===== src/rtl/serial_addsub_ctrl_pkg.sv =====
// serial_addsub_ctrl_pkg: shared state encodings and default width for the serial add/sub lab
package serial_addsub_ctrl_pkg;
    localparam int DEF_W = 8;
    typedef enum logic [1:0] {
        IDLE = 2'd0,
        RUN  = 2'd1,
        DONE = 2'd2
    } state_t;
endpackage


===== src/rtl/serial_addsub_ctrl_full_adder.sv =====
// full_adder: 1-bit full adder
module full_adder (
    input  logic a,
    input  logic b,
    input  logic ci,
    output logic s,
    output logic co
);
    assign s  = a ^ b ^ ci;
    assign co = (a & b) | (ci & (a ^ b));
endmodule


===== src/rtl/serial_addsub_ctrl.sv =====
// serial_addsub_ctrl: bit-serial LSB-first adder/subtractor built around a single full adder
module serial_addsub_ctrl
    import serial_addsub_ctrl_pkg::*;
#(
    parameter int W = DEF_W
) (
    input  logic         clk,
    input  logic         rst,
    input  logic         start,
    input  logic         mode,
    input  logic [W-1:0] a,
    input  logic [W-1:0] b,
    output logic         busy,
    output logic         done,
    output logic [W-1:0] sum,
    output logic         cout,
    output logic         ovf
);
    localparam int CW = $clog2(W);
    state_t state, state_nx;
    logic [W-1:0] a_sh, b_sh, res;
    logic [CW-1:0] cnt;
    logic carry, sub, fa_s, fa_co, accept, last;

    full_adder u_fa (
        .a  (a_sh[0]),
        .b  (b_sh[0] ^ sub),
        .ci (carry),
        .s  (fa_s),
        .co (fa_co)
    );

    // state register
    always_ff @(posedge clk) begin
        state <= rst ? IDLE : state_nx;
    end

    // next state and status decode; start is only honoured outside RUN
    always_comb begin
        busy     = state == RUN;
        done     = state == DONE;
        last     = busy && cnt == CW'(W - 1);
        accept   = !busy && start;
        state_nx = accept ? RUN : last ? DONE : busy ? RUN : IDLE;
    end

    // operand capture, one add per RUN cycle, result publish on the final bit
    always_ff @(posedge clk) begin
        if (rst) begin
            a_sh  <= '0;
            b_sh  <= '0;
            res   <= '0;
            cnt   <= '0;
            carry <= 1'b0;
            sub   <= 1'b0;
            sum   <= '0;
            cout  <= 1'b0;
            ovf   <= 1'b0;
        end else if (accept) begin
            a_sh  <= a;
            b_sh  <= b;
            res   <= '0;
            cnt   <= '0;
            carry <= mode;
            sub   <= mode;
        end else if (busy) begin
            a_sh  <= a_sh >> 1;
            b_sh  <= b_sh >> 1;
            res   <= {fa_s, res[W-1:1]};
            carry <= fa_co;
            cnt   <= last ? cnt : cnt + 1'b1;
            if (last) begin
                sum  <= {fa_s, res[W-1:1]};
                cout <= fa_co;
                ovf  <= carry ^ fa_co;
            end
        end
    end
endmodule


===== config.mk =====
export PLATFORM = ihp-sg13g2
export DESIGN_NAME = serial_addsub_ctrl
export DESIGN_NICKNAME = d
export VERILOG_FILES = /design/src/rtl/serial_addsub_ctrl_pkg.sv /design/src/rtl/serial_addsub_ctrl_full_adder.sv /design/src/rtl/serial_addsub_ctrl.sv
export SDC_FILE = /design/constraint.sdc
export NUM_CORES = 1
export LEC_CHECK = 0
export ABC_CLOCK_PERIOD_IN_PS = 1570
export BUFFER_PORTS_ARGS = -buffer_cell sg13g2_buf_2
export CAP_MARGIN = 20
export CORE_MARGIN = 24
export CORE_UTILIZATION = 30
export CTS_CLUSTER_SIZE = 7
export DETAILED_ROUTE_END_ITERATION = 10
export RECOVER_POWER = 50
export SLEW_MARGIN = 20
export SYNTH_ARGS = -nofsm -noshare
export SYNTH_HDL_FRONTEND = slang
export SYNTH_SLANG_ARGS = --single-unit

===== constraint.sdc =====
create_clock -name clk -period 1.57 [get_ports clk]
set_clock_uncertainty 0.05 [all_clocks]
set_input_delay 0.314 -clock clk [delete_from_list [all_inputs] [get_ports clk]]
set_output_delay 0.314 -clock clk [all_outputs]
set_load 0.1 [all_outputs]

==> results.md, run 1 <==
- Outcome: complete, no violations
- Vias in the first global route: 1592
- Total track usage: 3.65%
- Worst relative slew slack: 82.9%
- Hold worst-path end: cout$_SDFFE_PP0P_
- Arrival time reported for the critical path endpoint: 1.05 ns
- Final TNS setup: 0 ns
- Buffer levels on the longest clock path: 2
- Combinational Power Share: 7.9%
- Port Buffers: 31
- Required time of the critical path: 1.21 ns
- Floorplan die width: 157 µm
- Unrepaired setup endpoints after global routing: false
- Clock latency at the later pin of the worst-skew pair: 0.23 ns
- Number of synthesized register bits: 40
- Post-Syn Instances: 204
- Initial Util: 31.0%
- Number of distinct standard cells referenced by the synthesized netlist: 26
- Setup violations, final: 0
- Number of top-level pins: 32
- Worst stage delay on the critical path: 0.25 ns
- Share of the clock period used by the worst path: 89.9%
- Cts bufs inserted: 9
- Worst hold margin: 0.222 ns
- Yosys warnings: 1
- Half-perimeter wire length after placement: 4760 µm
- Worst reg2reg startpoint: state[1]$_SDFF_PP0_
- Number of max-fanout violations in the final report: 0
- Height of the die: 157 µm
- Reg-to-reg setup timing slack: 0.44 ns
- Total Metal3 wirelength after detailed routing: 2570 µm
- Relative contribution of sequential cells to total power: 70.9%
- Hold-fix buffers at CTS: 0
- Maxcap violations: 0
- Post-DR vias/cell: 5.18
- Power per standard cell area: 481 mW/mm²
- Core region area: 0.0115 mm²
- Clock network fraction of total power: 21.3%
- Top cell family by delay on the critical path: buffers and inverters
- Top-area cell type share of the netlist area: 54.9%
- Most area-hungry cell type in the Yosys netlist: dfrbpq_1
- Post-CTS setup buffer count: 0
- Ordered list of cells on the worst path: nand2b_1 -> inv_4 -> buf_1 -> buf_2
- Most frequent cell after synthesis: dfrbpq_1
- Final GP Congestion: 0.465
- Hold Path Stages: 2
- Worst r2r dst: sum[6]$_SDFFE_PP0P_
- Avg Cell Area, Syn: 17.5 µm²
- Number of cell instances on the worst register-to-register path: 6
- Final wirelength: 6070 µm
- Number of failing hold endpoints at the final stage: 0
- Post-synth top cells: dfrbpq_1 (40), nor2_1 (39), nand2_1 (25)
- Average wire per cell in the routed design: 21.1 µm
- CTS Root Cell: buf_4
- Overall die area: 0.0247 mm²
- Fmax: 709 MHz
- Final critical delay including setup and external delays: 1.41 ns
- Syn Std Cell Area: 0.00357 mm²
- Max-slew violation count: 0
- Worst voltage drop across the vdd grid: 9050 µV
- ANT nets after route: 0
- H-tree levels: 3
- Iteration count of the initial detailed-routing pass: 4
- Layout cell share with drive strength beyond 1: 15.3%
- # rows: 28
- Largest fanout of any net on the critical path: 8
- Actual slew at the worst max-slew pin: 0.428 ns
- Area growth syn-to-layout: 18.5%
- Metal2 wire length: 3460 µm
- Clock tree sinks: 40
- Category of the worst setup path capture point: output pin
- Int Power: 0.00170 W
- Cell type of the slowest stage on the worst timing path: buf_2
- Number of antenna cells inserted: 0
- Post_cts resized: 0
- Wire length on Metal4: 41 µm
- Global-route wire length before repair: 9740 µm
- Cell leakage power: 468 nW
- Antenna violations before repair: 0
- Post-placement cell count: 278
- Number of buffer and inverter instances along the worst setup path: 3
- Count of nets after finishing: 309
- Switching part of the total power: 16.3%
- Sequential fraction of the synthesis area: 54.9%
- Inserted tap cell count: 0
- Net switching power of the design: 0.000332 W
- GRT Residual Overflow: 0
- First DRT Iteration DRCs: 108
- DRC violations left: 0
- Top post-synthesis cells by area: dfrbpq_1 (55%), nor2_1 (7.9%), mux2_1 (7.6%)
- Final cell count without fillers: 287
- Type of the tightest min-delay check: in -> reg
- Hold wc startpoint: rst
- Path type of the worst setup path: reg -> out
- Maximum number of pins on one net before global-route repair: 9
- Via count of the routed design: 1486
- Post-synth top flop: dfrbpq_1
- Clock edge transition at the registers on the reported setup and hold paths: 0.04 ns
- Clock tree from TritonCTS: done
- Worst Setup Start Kind: flop
-- area by class of cell --
class	count	area, µm²
sequential	40	1960
inverter	2	16.3
fill	759	7300
clock buffer	9	131
multi-input combinational	147	1440
timing repair buffer	49	396
tie	40	290
-- cells by family (layout without fill, tap and decap cells) --
kind of cell / count (synthesis) / in the layout / synth area share, %
simple gates: 106 / 106 / 24.8
flops: 40 / 40 / 54.9
compound gates: 22 / 22 / 6.65
buf+inv: 16 / 60 / 4.22
mux: 15 / 15 / 7.62
xor+xnor: 4 / 4 / 1.63
other cells: 1 / 40 / 0.203
-- routing by layer --
layer	vias to the layer above	track usage [%]	share of wire, %
Metal1	839	-	-
Metal2	635	9.59	57
Metal3	12	5.47	42
Metal4	0	0	0.68
Metal5	-	0	0
-- per-stage QoR --
stage          total power, W  area (µm²)  setup slack, ns  util [%]
2_1_floorplan         0.00157        3860            0.399         -
3_3_place_gp          0.00161        4140            0.418      35.9
3_5_place_dp          0.00162        4140            0.407      35.9
4_1_cts               0.00205        4270            0.148      37.0
5_1_grt               0.00212        4230           0.0538      36.7
6_report              0.00204        4230            0.159      36.7
-- flip-flops by register name, indices dropped and copies added (netlist names) --
name and cells:
state 2, a_sh 8, cnt 3, cout 1
carry 1, b_sh 8, sub 1, res 7
ovf 1, sum 8
-- worst max path at each step --
| stage | from | end | slack (ns) | depth (start not counted) |
|---|---|---|---|---|
| 6_report | state[1]$_SDFF_PP0_ | busy | 0.16 | 4 |
| 5_1_grt | state[1]$_SDFF_PP0_ | busy | 0.05 | 4 |
| 4_1_cts | state[1]$_SDFF_PP0_ | busy | 0.15 | 4 |
| 3_5_place_dp | state[1]$_SDFF_PP0_ | busy | 0.41 | 4 |
| 3_3_place_gp | state[1]$_SDFF_PP0_ | busy | 0.42 | 4 |
| 2_1_floorplan | state[1]$_SDFF_PP0_ | done | 0.40 | 1 |
-- worst register-to-register path: stages (launching register included) --
cell and delay [ns]:
dfrbpq_1 0.18, nand2b_1 0.16, inv_4 0.08, and4_1 0.27, buf_2 0.16, nand2_2 0.07, a21oi_2 0.05
-- cells in the final DEF, fill, tap and decap left out --
cell type and instances:
nor2b_1 4, buf_1 27, a221oi_1 1, dfrbpq_1 40, nand2_2 3, nand2_1 29, nor2_1 39, nor2_2 1
xnor2_1 3, a21oi_1 14, nand2b_1 2, nand3_1 3, buf_4 9, buf_2 22, o21ai_1 1, inv_1 1
nor3_2 2, nand4_1 1, xor2_1 1, nor3_1 20, mux2_1 15, tiehi 40, a21oi_2 6, inv_4 1
and4_1 2
-- power by group through the flow --
| stage | registers [W] | logic, W | clock network [W] |
|---|---|---|---|
| 2_1_floorplan | 0.00145 | 0.000118 | 0 |
| 3_3_place_gp | 0.00146 | 0.000157 | 0 |
| 3_5_place_dp | 0.00146 | 0.000158 | 0 |
| 4_1_cts | 0.00144 | 0.000159 | 0.000447 |
| 5_1_grt | 0.00144 | 0.000179 | 0.000495 |
| 6_report | 0.00144 | 0.000160 | 0.000433 |
Note: power is estimated with default switching activity, not from simulation.
==> run 2: changes to the inputs <==
--- a/config.mk
+++ b/config.mk
@@ -8,12 +8,14 @@
 export ABC_CLOCK_PERIOD_IN_PS = 1570
 export BUFFER_PORTS_ARGS = -buffer_cell sg13g2_buf_2
 export CAP_MARGIN = 20
+export CORE_ASPECT_RATIO = 0.75
 export CORE_MARGIN = 24
 export CORE_UTILIZATION = 30
 export CTS_CLUSTER_SIZE = 7
 export DETAILED_ROUTE_END_ITERATION = 10
+export MAX_ROUTING_LAYER = Metal4
 export RECOVER_POWER = 50
-export SLEW_MARGIN = 20
+export SLEW_MARGIN = 5
 export SYNTH_ARGS = -nofsm -noshare
 export SYNTH_HDL_FRONTEND = slang
 export SYNTH_SLANG_ARGS = --single-unit
==> results.md, run 2 (same netlist as run 1, synthesis figures left out) <==
- Filler cell count: 757 (-0.26%)
- Clock tree from TritonCTS: done
- Hold-fix buffers at CTS: 0 (unchanged)
- Floorplan die width: 174 µm (+11%)
- Category of the worst setup path capture point: flop
- Share of the clock period used by the worst path: 77.6% (-12 points)
- Clock edge transition at the registers on the reported setup and hold paths: 0.05 ns (about the same)
- Outcome: complete, no violations
- Unrepaired setup endpoints after global routing: false
- Total Metal3 wirelength after detailed routing: 2880 µm (+12%)
- Setup violations, final: 0 (unchanged)
- # rows: 24 (-14%)
- Count of nets after finishing: 309 (unchanged)
- Area growth syn-to-layout: 20.0%
- Worst Setup Start Kind: flop
- Path type of the worst setup path: reg -> reg
- GRT Residual Overflow: 0 (unchanged)
- Power per standard cell area: 476 mW/mm² (-1.0%)
- Wire length on Metal4: 64 µm (+56%)
- Register cell area after layout: 0.00196 mm² (unchanged)
- Top library cells by usage in the layout, fill and taps aside: dfrbpq_1 (40), tiehi (40), nor2_1 (39), buf_1 (26), nand2_1 (25)
- Number of top-level pins: 32 (unchanged)
- Vias in the first global route: 1587 (-0.31%)
- Multi-input combinational cell area: 0.00146 mm² (+1.0%)
- Total track usage: 4.88% (+1.2 points)
- Maxcap violations: 0 (unchanged)
- Post-CTS setup buffer count: 0 (unchanged)
- Hold worst-path end: b_sh[6]$_SDFFE_PP0P_
- Max-slew violation count: 0 (unchanged)
- Worst voltage drop across the vdd grid: 5920 µV (-35%)
- Post-route cell area: 0.00429 mm² (+1.2%)
- Type of the tightest min-delay check: in -> reg
- Global-route wire length before repair: 9620 µm (-1.3%)
- Clock tree sinks: 40 (unchanged)
- Half-perimeter wire length after placement: 4700 µm (-1.1%)
- Cell leakage power: 456 nW (-2.5%)
- Number of cell instances on the worst register-to-register path: 6 (unchanged)
- Cts bufs inserted: 9 (unchanged)
- Overall die area: 0.0248 mm² (+0.44%)
- Height of the die: 143 µm (-9.3%)
- Instance area at placement: 0.00417 mm² (+0.92%)
- Metal2 wire length: 3120 µm (-9.9%)
- Biggest regs: a_sh (8), b_sh (8), sum (8)
- Core region area: 0.0114 mm² (-1.1%)
- Inserted tap cell count: 0 (unchanged)
- Post-DR vias/cell: 5.05 (-2.5%)
- Hold Path Stages: 2 (unchanged)
- Worst reg2reg startpoint: state[1]$_SDFF_PP0_
- First DRT Iteration DRCs: 54 (-50%)
- Fin util: 37.6% (+0.86 points)
- Post_cts resized: 0 (unchanged)
- Number of failing hold endpoints at the final stage: 0 (unchanged)
- Number of max-fanout violations in the final report: 0 (unchanged)
- Highest layer used for signal routing: Metal4
- Final GP Congestion: 0.621 (+34%)
- Buffer levels on the longest clock path: 2 (unchanged)
- DRC violations left: 0 (unchanged)
- Arrival time reported for the critical path endpoint: 1.27 ns (+0.22 ns)
- Actual slew at the worst max-slew pin: 0.424 ns (-0.00369 ns)
- Final TNS setup: 0 ns (unchanged)
- Iteration count of the initial detailed-routing pass: 4 (unchanged)
- Initial Util: 31.3% (+0.34 points)
- Layout cell share with drive strength beyond 1: 17.1% (+1.7 points)
- ANT nets after route: 0 (unchanged)
- Average wire per cell in the routed design: 21.1 µm (about the same)
- Via count of the routed design: 1449 (-2.5%)
- Largest fanout of any net on the critical path: 8 (unchanged)
- Worst relative slew slack: 83.1% (+0.15 points)
- Final critical delay including setup and external delays: 1.22 ns (-0.192 ns)
- Port Buffers: 31 (unchanged)
- Worst r2r dst: sum[6]$_SDFFE_PP0P_
- CTS Root Cell: buf_4
- Reg-to-reg setup timing slack: 0.35 ns (-0.09 ns)
- Fmax: 820 MHz (+16%)
- Number of antenna cells inserted: 0 (unchanged)
- Final wirelength: 6060 µm (about the same)
- Hold wc startpoint: rst
- Required time of the critical path: 1.62 ns (+0.41 ns)
- Clock latency at the later pin of the worst-skew pair: 0.23 ns (about the same)
- Maximum number of pins on one net before global-route repair: 9 (unchanged)
- H-tree levels: 3 (unchanged)
- Antenna violations before repair: 0 (unchanged)
-- run 2: cell count changes in the layout (fill, tap and decap cells not counted) --
cell     change
buf_1        -1
nand2_2      +4
nand2_1      -4
buf_16       +1
-- run 2: layer usage --
metal,track usage (%),vias up
Metal5,-,-
Metal4,0,0
Metal3,5.88,10
Metal2,8.42,603
Metal1,-,836
-- run 2: stage by stage --
step	total power [W]	instances	worst slack [ns]	hold WS, ns
floorplan	0.00157	243	0.399	0.225
global placement	0.00162	278	0.426	0.238
detailed placement	0.00163	278	0.357	0.240
CTS	0.00205	287	0.344	0.215
global route	0.00212	287	0.237	0.205
finish	0.00204	287	0.351	0.227
-- run 2: how the worst max path moves through the flow --
stage               slack, ns  cells past startpoint                   to                start
finish                   0.35                      6  sum[6]$_SDFFE_PP0P_  state[1]$_SDFF_PP0_
global route             0.24                      6  sum[6]$_SDFFE_PP0P_  state[1]$_SDFF_PP0_
CTS                      0.34                      6  sum[6]$_SDFFE_PP0P_  state[1]$_SDFF_PP0_
detailed placement       0.36                      6  sum[6]$_SDFFE_PP0P_  state[1]$_SDFF_PP0_
global placement         0.43                      6  sum[6]$_SDFFE_PP0P_  state[1]$_SDFF_PP0_
floorplan                0.40                      1                 done  state[1]$_SDFF_PP0_
-- run 2: cell type report --
type	count	area share [%]
Clock buffer	9	3.05
Inverter	2	0.381
Multi-Input combinational cell	147	34.0
Sequential cell	40	45.7
Tie cell	40	6.77
Timing Repair Buffer	49	10.1
-- run 2: power by group --
group | switching (W) | internal, W
logic | 0.0000913 | 0.0000746
registers | 0.0000187 | 0.00142
clock network | 0.000220 | 0.000210
-- run 2: worst max-delay path, cell delays in order (launching register included) --
cell	delay [ns]
dfrbpq_1	0.18
nand2b_1	0.18
inv_4	0.09
nand4_1	0.23
buf_1	0.21
nand2_1	0.09
a21oi_2	0.06
==> run 3: changes to the inputs <==
--- a/config.mk
+++ b/config.mk
@@ -5,7 +5,7 @@
 export SDC_FILE = /design/constraint.sdc
 export NUM_CORES = 1
 export LEC_CHECK = 0
-export ABC_CLOCK_PERIOD_IN_PS = 1570
+export ABC_CLOCK_PERIOD_IN_PS = 1200
 export BUFFER_PORTS_ARGS = -buffer_cell sg13g2_buf_2
 export CAP_MARGIN = 20
 export CORE_ASPECT_RATIO = 0.75
==> constraint.sdc (replaced) <==
create_clock -name clk -period 1.2 [get_ports clk]
set_clock_uncertainty 0.05 [all_clocks]
set_input_delay 0.24 -clock clk [delete_from_list [all_inputs] [get_ports clk]]
set_output_delay 0.24 -clock clk [all_outputs]
set_load 0.1 [all_outputs]
==> results.md, run 3 (same netlist as run 1, synthesis figures left out) <==
- Clock edge transition at the registers on the reported setup and hold paths: 0.04 ns (about the same)
- Final GP Congestion: 0.606 (-2.3%)
- Post-DR vias/cell: 5.13 (+1.5%)
- DRC violations left: 0 (unchanged)
- Worst Setup Start Kind: flop
- Final TNS setup: 0 ns (unchanged)
- # rows: 24 (unchanged)
- Worst stage delay on the critical path: 0.17 ns (-0.06 ns)
- Relative contribution of sequential cells to total power: 70.5% (-0.3 points)
- Final wirelength: 6100 µm (+0.69%)
- Cts bufs inserted: 9 (unchanged)
- Worst relative slew slack: 83.1% (about the same)
- Category of the worst setup path capture point: output pin
- Cell leakage power: 455 nW (about the same)
- Max-slew violation count: 0 (unchanged)
- Hold-fix buffers at CTS: 0 (unchanged)
- Core region area: 0.0114 mm² (unchanged)
- Cell type of the slowest stage on the worst timing path: dfrbpq_1
- Via count of the routed design: 1497 (+3.3%)
- Switching part of the total power: 16.4% (+0.24 points)
- Initial Util: 31.3% (unchanged)
- Share of the clock period used by the worst path: 92.0%
- Worst voltage drop across the vdd grid: 9580 µV (+62%)
- Outcome: complete, no violations
- Largest fanout of any net on the critical path: 6 (-2)
- Path type of the worst setup path: reg -> out
- Floorplan die width: 174 µm (unchanged)
- Required time of the critical path: 0.91 ns (-0.71 ns)
- Fin util: 38.1% (+0.51 points)
- Number of failing hold endpoints at the final stage: 0 (unchanged)
- Post-route cell area: 0.00434 mm² (+1.4%)
- Clock tree sinks: 40 (unchanged)
- Power per standard cell area: 617 mW/mm² (+30%)
- Height of the die: 143 µm (unchanged)
- Port Buffers: 31 (unchanged)
- Final critical delay including setup and external delays: 1.10 ns
- Biggest regs: a_sh (8), b_sh (8), sum (8)
- Half-perimeter wire length after placement: 4720 µm (+0.38%)
- Fmax: 906 MHz
- Inserted tap cell count: 0 (unchanged)
- H-tree levels: 3 (unchanged)
- Top library cells by usage in the layout, fill and taps aside: dfrbpq_1 (40), tiehi (40), nor2_1 (39), buf_1 (30), nand2_1 (25)
- Instance area at placement: 0.00422 mm² (+1.2%)
- Number of max-fanout violations in the final report: 0 (unchanged)
- Unrepaired setup endpoints after global routing: false
- First DRT Iteration DRCs: 69 (+28%)
- GRT Residual Overflow: 0 (unchanged)
- Count of nets after finishing: 314 (+1.6%)
- Clock tree from TritonCTS: done
- Antenna violations before repair: 0 (unchanged)
- Iteration count of the initial detailed-routing pass: 4 (unchanged)
- Buffer levels on the longest clock path: 2 (unchanged)
- Net switching power of the design: 0.000440 W (+33%)
- Average wire per cell in the routed design: 20.9 µm (-1.0%)
- Clock latency at the later pin of the worst-skew pair: 0.23 ns (about the same)
- Global-route wire length before repair: 9910 µm (+3.1%)
- Combinational Power Share: 8.2% (about the same)
- Total track usage: 4.98% (+0.10 points)
- Setup violations, final: 0 (unchanged)
- Ordered list of cells on the worst path: nand2b_2 -> inv_4 -> buf_2 -> buf_16
- CTS Root Cell: buf_4
- Number of antenna cells inserted: 0 (unchanged)
- Clock network fraction of total power: 21.3% (+0.2 points)
- Overall die area: 0.0248 mm² (unchanged)
- Vias in the first global route: 1706 (+7.5%)
- Number of top-level pins: 32 (unchanged)
- ANT nets after route: 0 (unchanged)
- Maximum number of pins on one net before global-route repair: 9 (unchanged)
- Area growth syn-to-layout: 21.6%
- Type of the tightest min-delay check: in -> reg
- Actual slew at the worst max-slew pin: 0.424 ns (-0.000832 ns)
- Arrival time reported for the critical path endpoint: 0.81 ns (-0.46 ns)
- Int Power: 0.00224 W (+31%)
- Layout cell share with drive strength beyond 1: 17.5% (+0.39 points)
- Maxcap violations: 0 (unchanged)
## run 3: metrics by stage
step	setup slack, ns	hold slack, ns	total power, W	std cells
6_report	0.0966	0.158	0.00268	292
5_1_grt	0.0195	0.154	0.00278	292
4_1_cts	0.0406	0.152	0.00270	292
3_5_place_dp	0.0967	0.238	0.00213	283
3_3_place_gp	0.124	0.234	0.00212	283
2_1_floorplan	0.0615	0.225	0.00206	243
## run 3: worst max-delay path: cells and delay by family, from the launching register on
kind | cells | cell delay, ns
AND/OR/NAND/NOR | 1 | 0.14
flip-flops | 1 | 0.17
buffers and inverters | 3 | 0.27
## run 3: routing by layer
| layer | track usage (%) | wire length [µm] | share of wire [%] | up-vias |
|---|---|---|---|---|
| Metal1 | - | - | - | 846 |
| Metal2 | 8.47 | 3170 | 52 | 641 |
| Metal3 | 6.08 | 2870 | 47 | 10 |
| Metal4 | 0 | 62 | 1.0 | 0 |
| Metal5 | - | 0 | 0 | - |
## run 3: worst paths after layout
kind                                              to  slack, ns                start  depth (start not counted)
worst max-delay path                            busy        0.1  state[1]$_SDFF_PP0_                          4
worst min-delay path            a_sh[7]$_SDFFE_PP0P_       0.16                 a[7]                          3
worst max register to register   sum[6]$_SDFFE_PP0P_       0.16  state[1]$_SDFF_PP0_                          6
worst min register to register     cout$_SDFFE_PP0P_       0.25    cout$_SDFFE_PP0P_                          2
## run 3: layout make-up
cell class / count / area, µm²
multi-input combinational: 147 / 1460
fill: 742 / 7070
inverter: 2 / 16.3
timing repair buffer: 54 / 486
tie: 40 / 290
sequential: 40 / 1960
clock buffer: 9 / 131
## run 3: what timing repair did
action | in CTS | in global routing
gates resized for setup | 1 | 1
setup buffers | 0 | 0
setup endpoints to repair | 1 | 1
## run 3: power by group through the flow
stage,registers (W),clock network (W),logic (W)
floorplan,0.00190,0,0.000154
global placement,0.00191,0,0.000215
detailed placement,0.00191,0,0.000218
CTS,0.00189,0.000589,0.000220
global route,0.00189,0.000641,0.000247
finish,0.00189,0.000569,0.000220
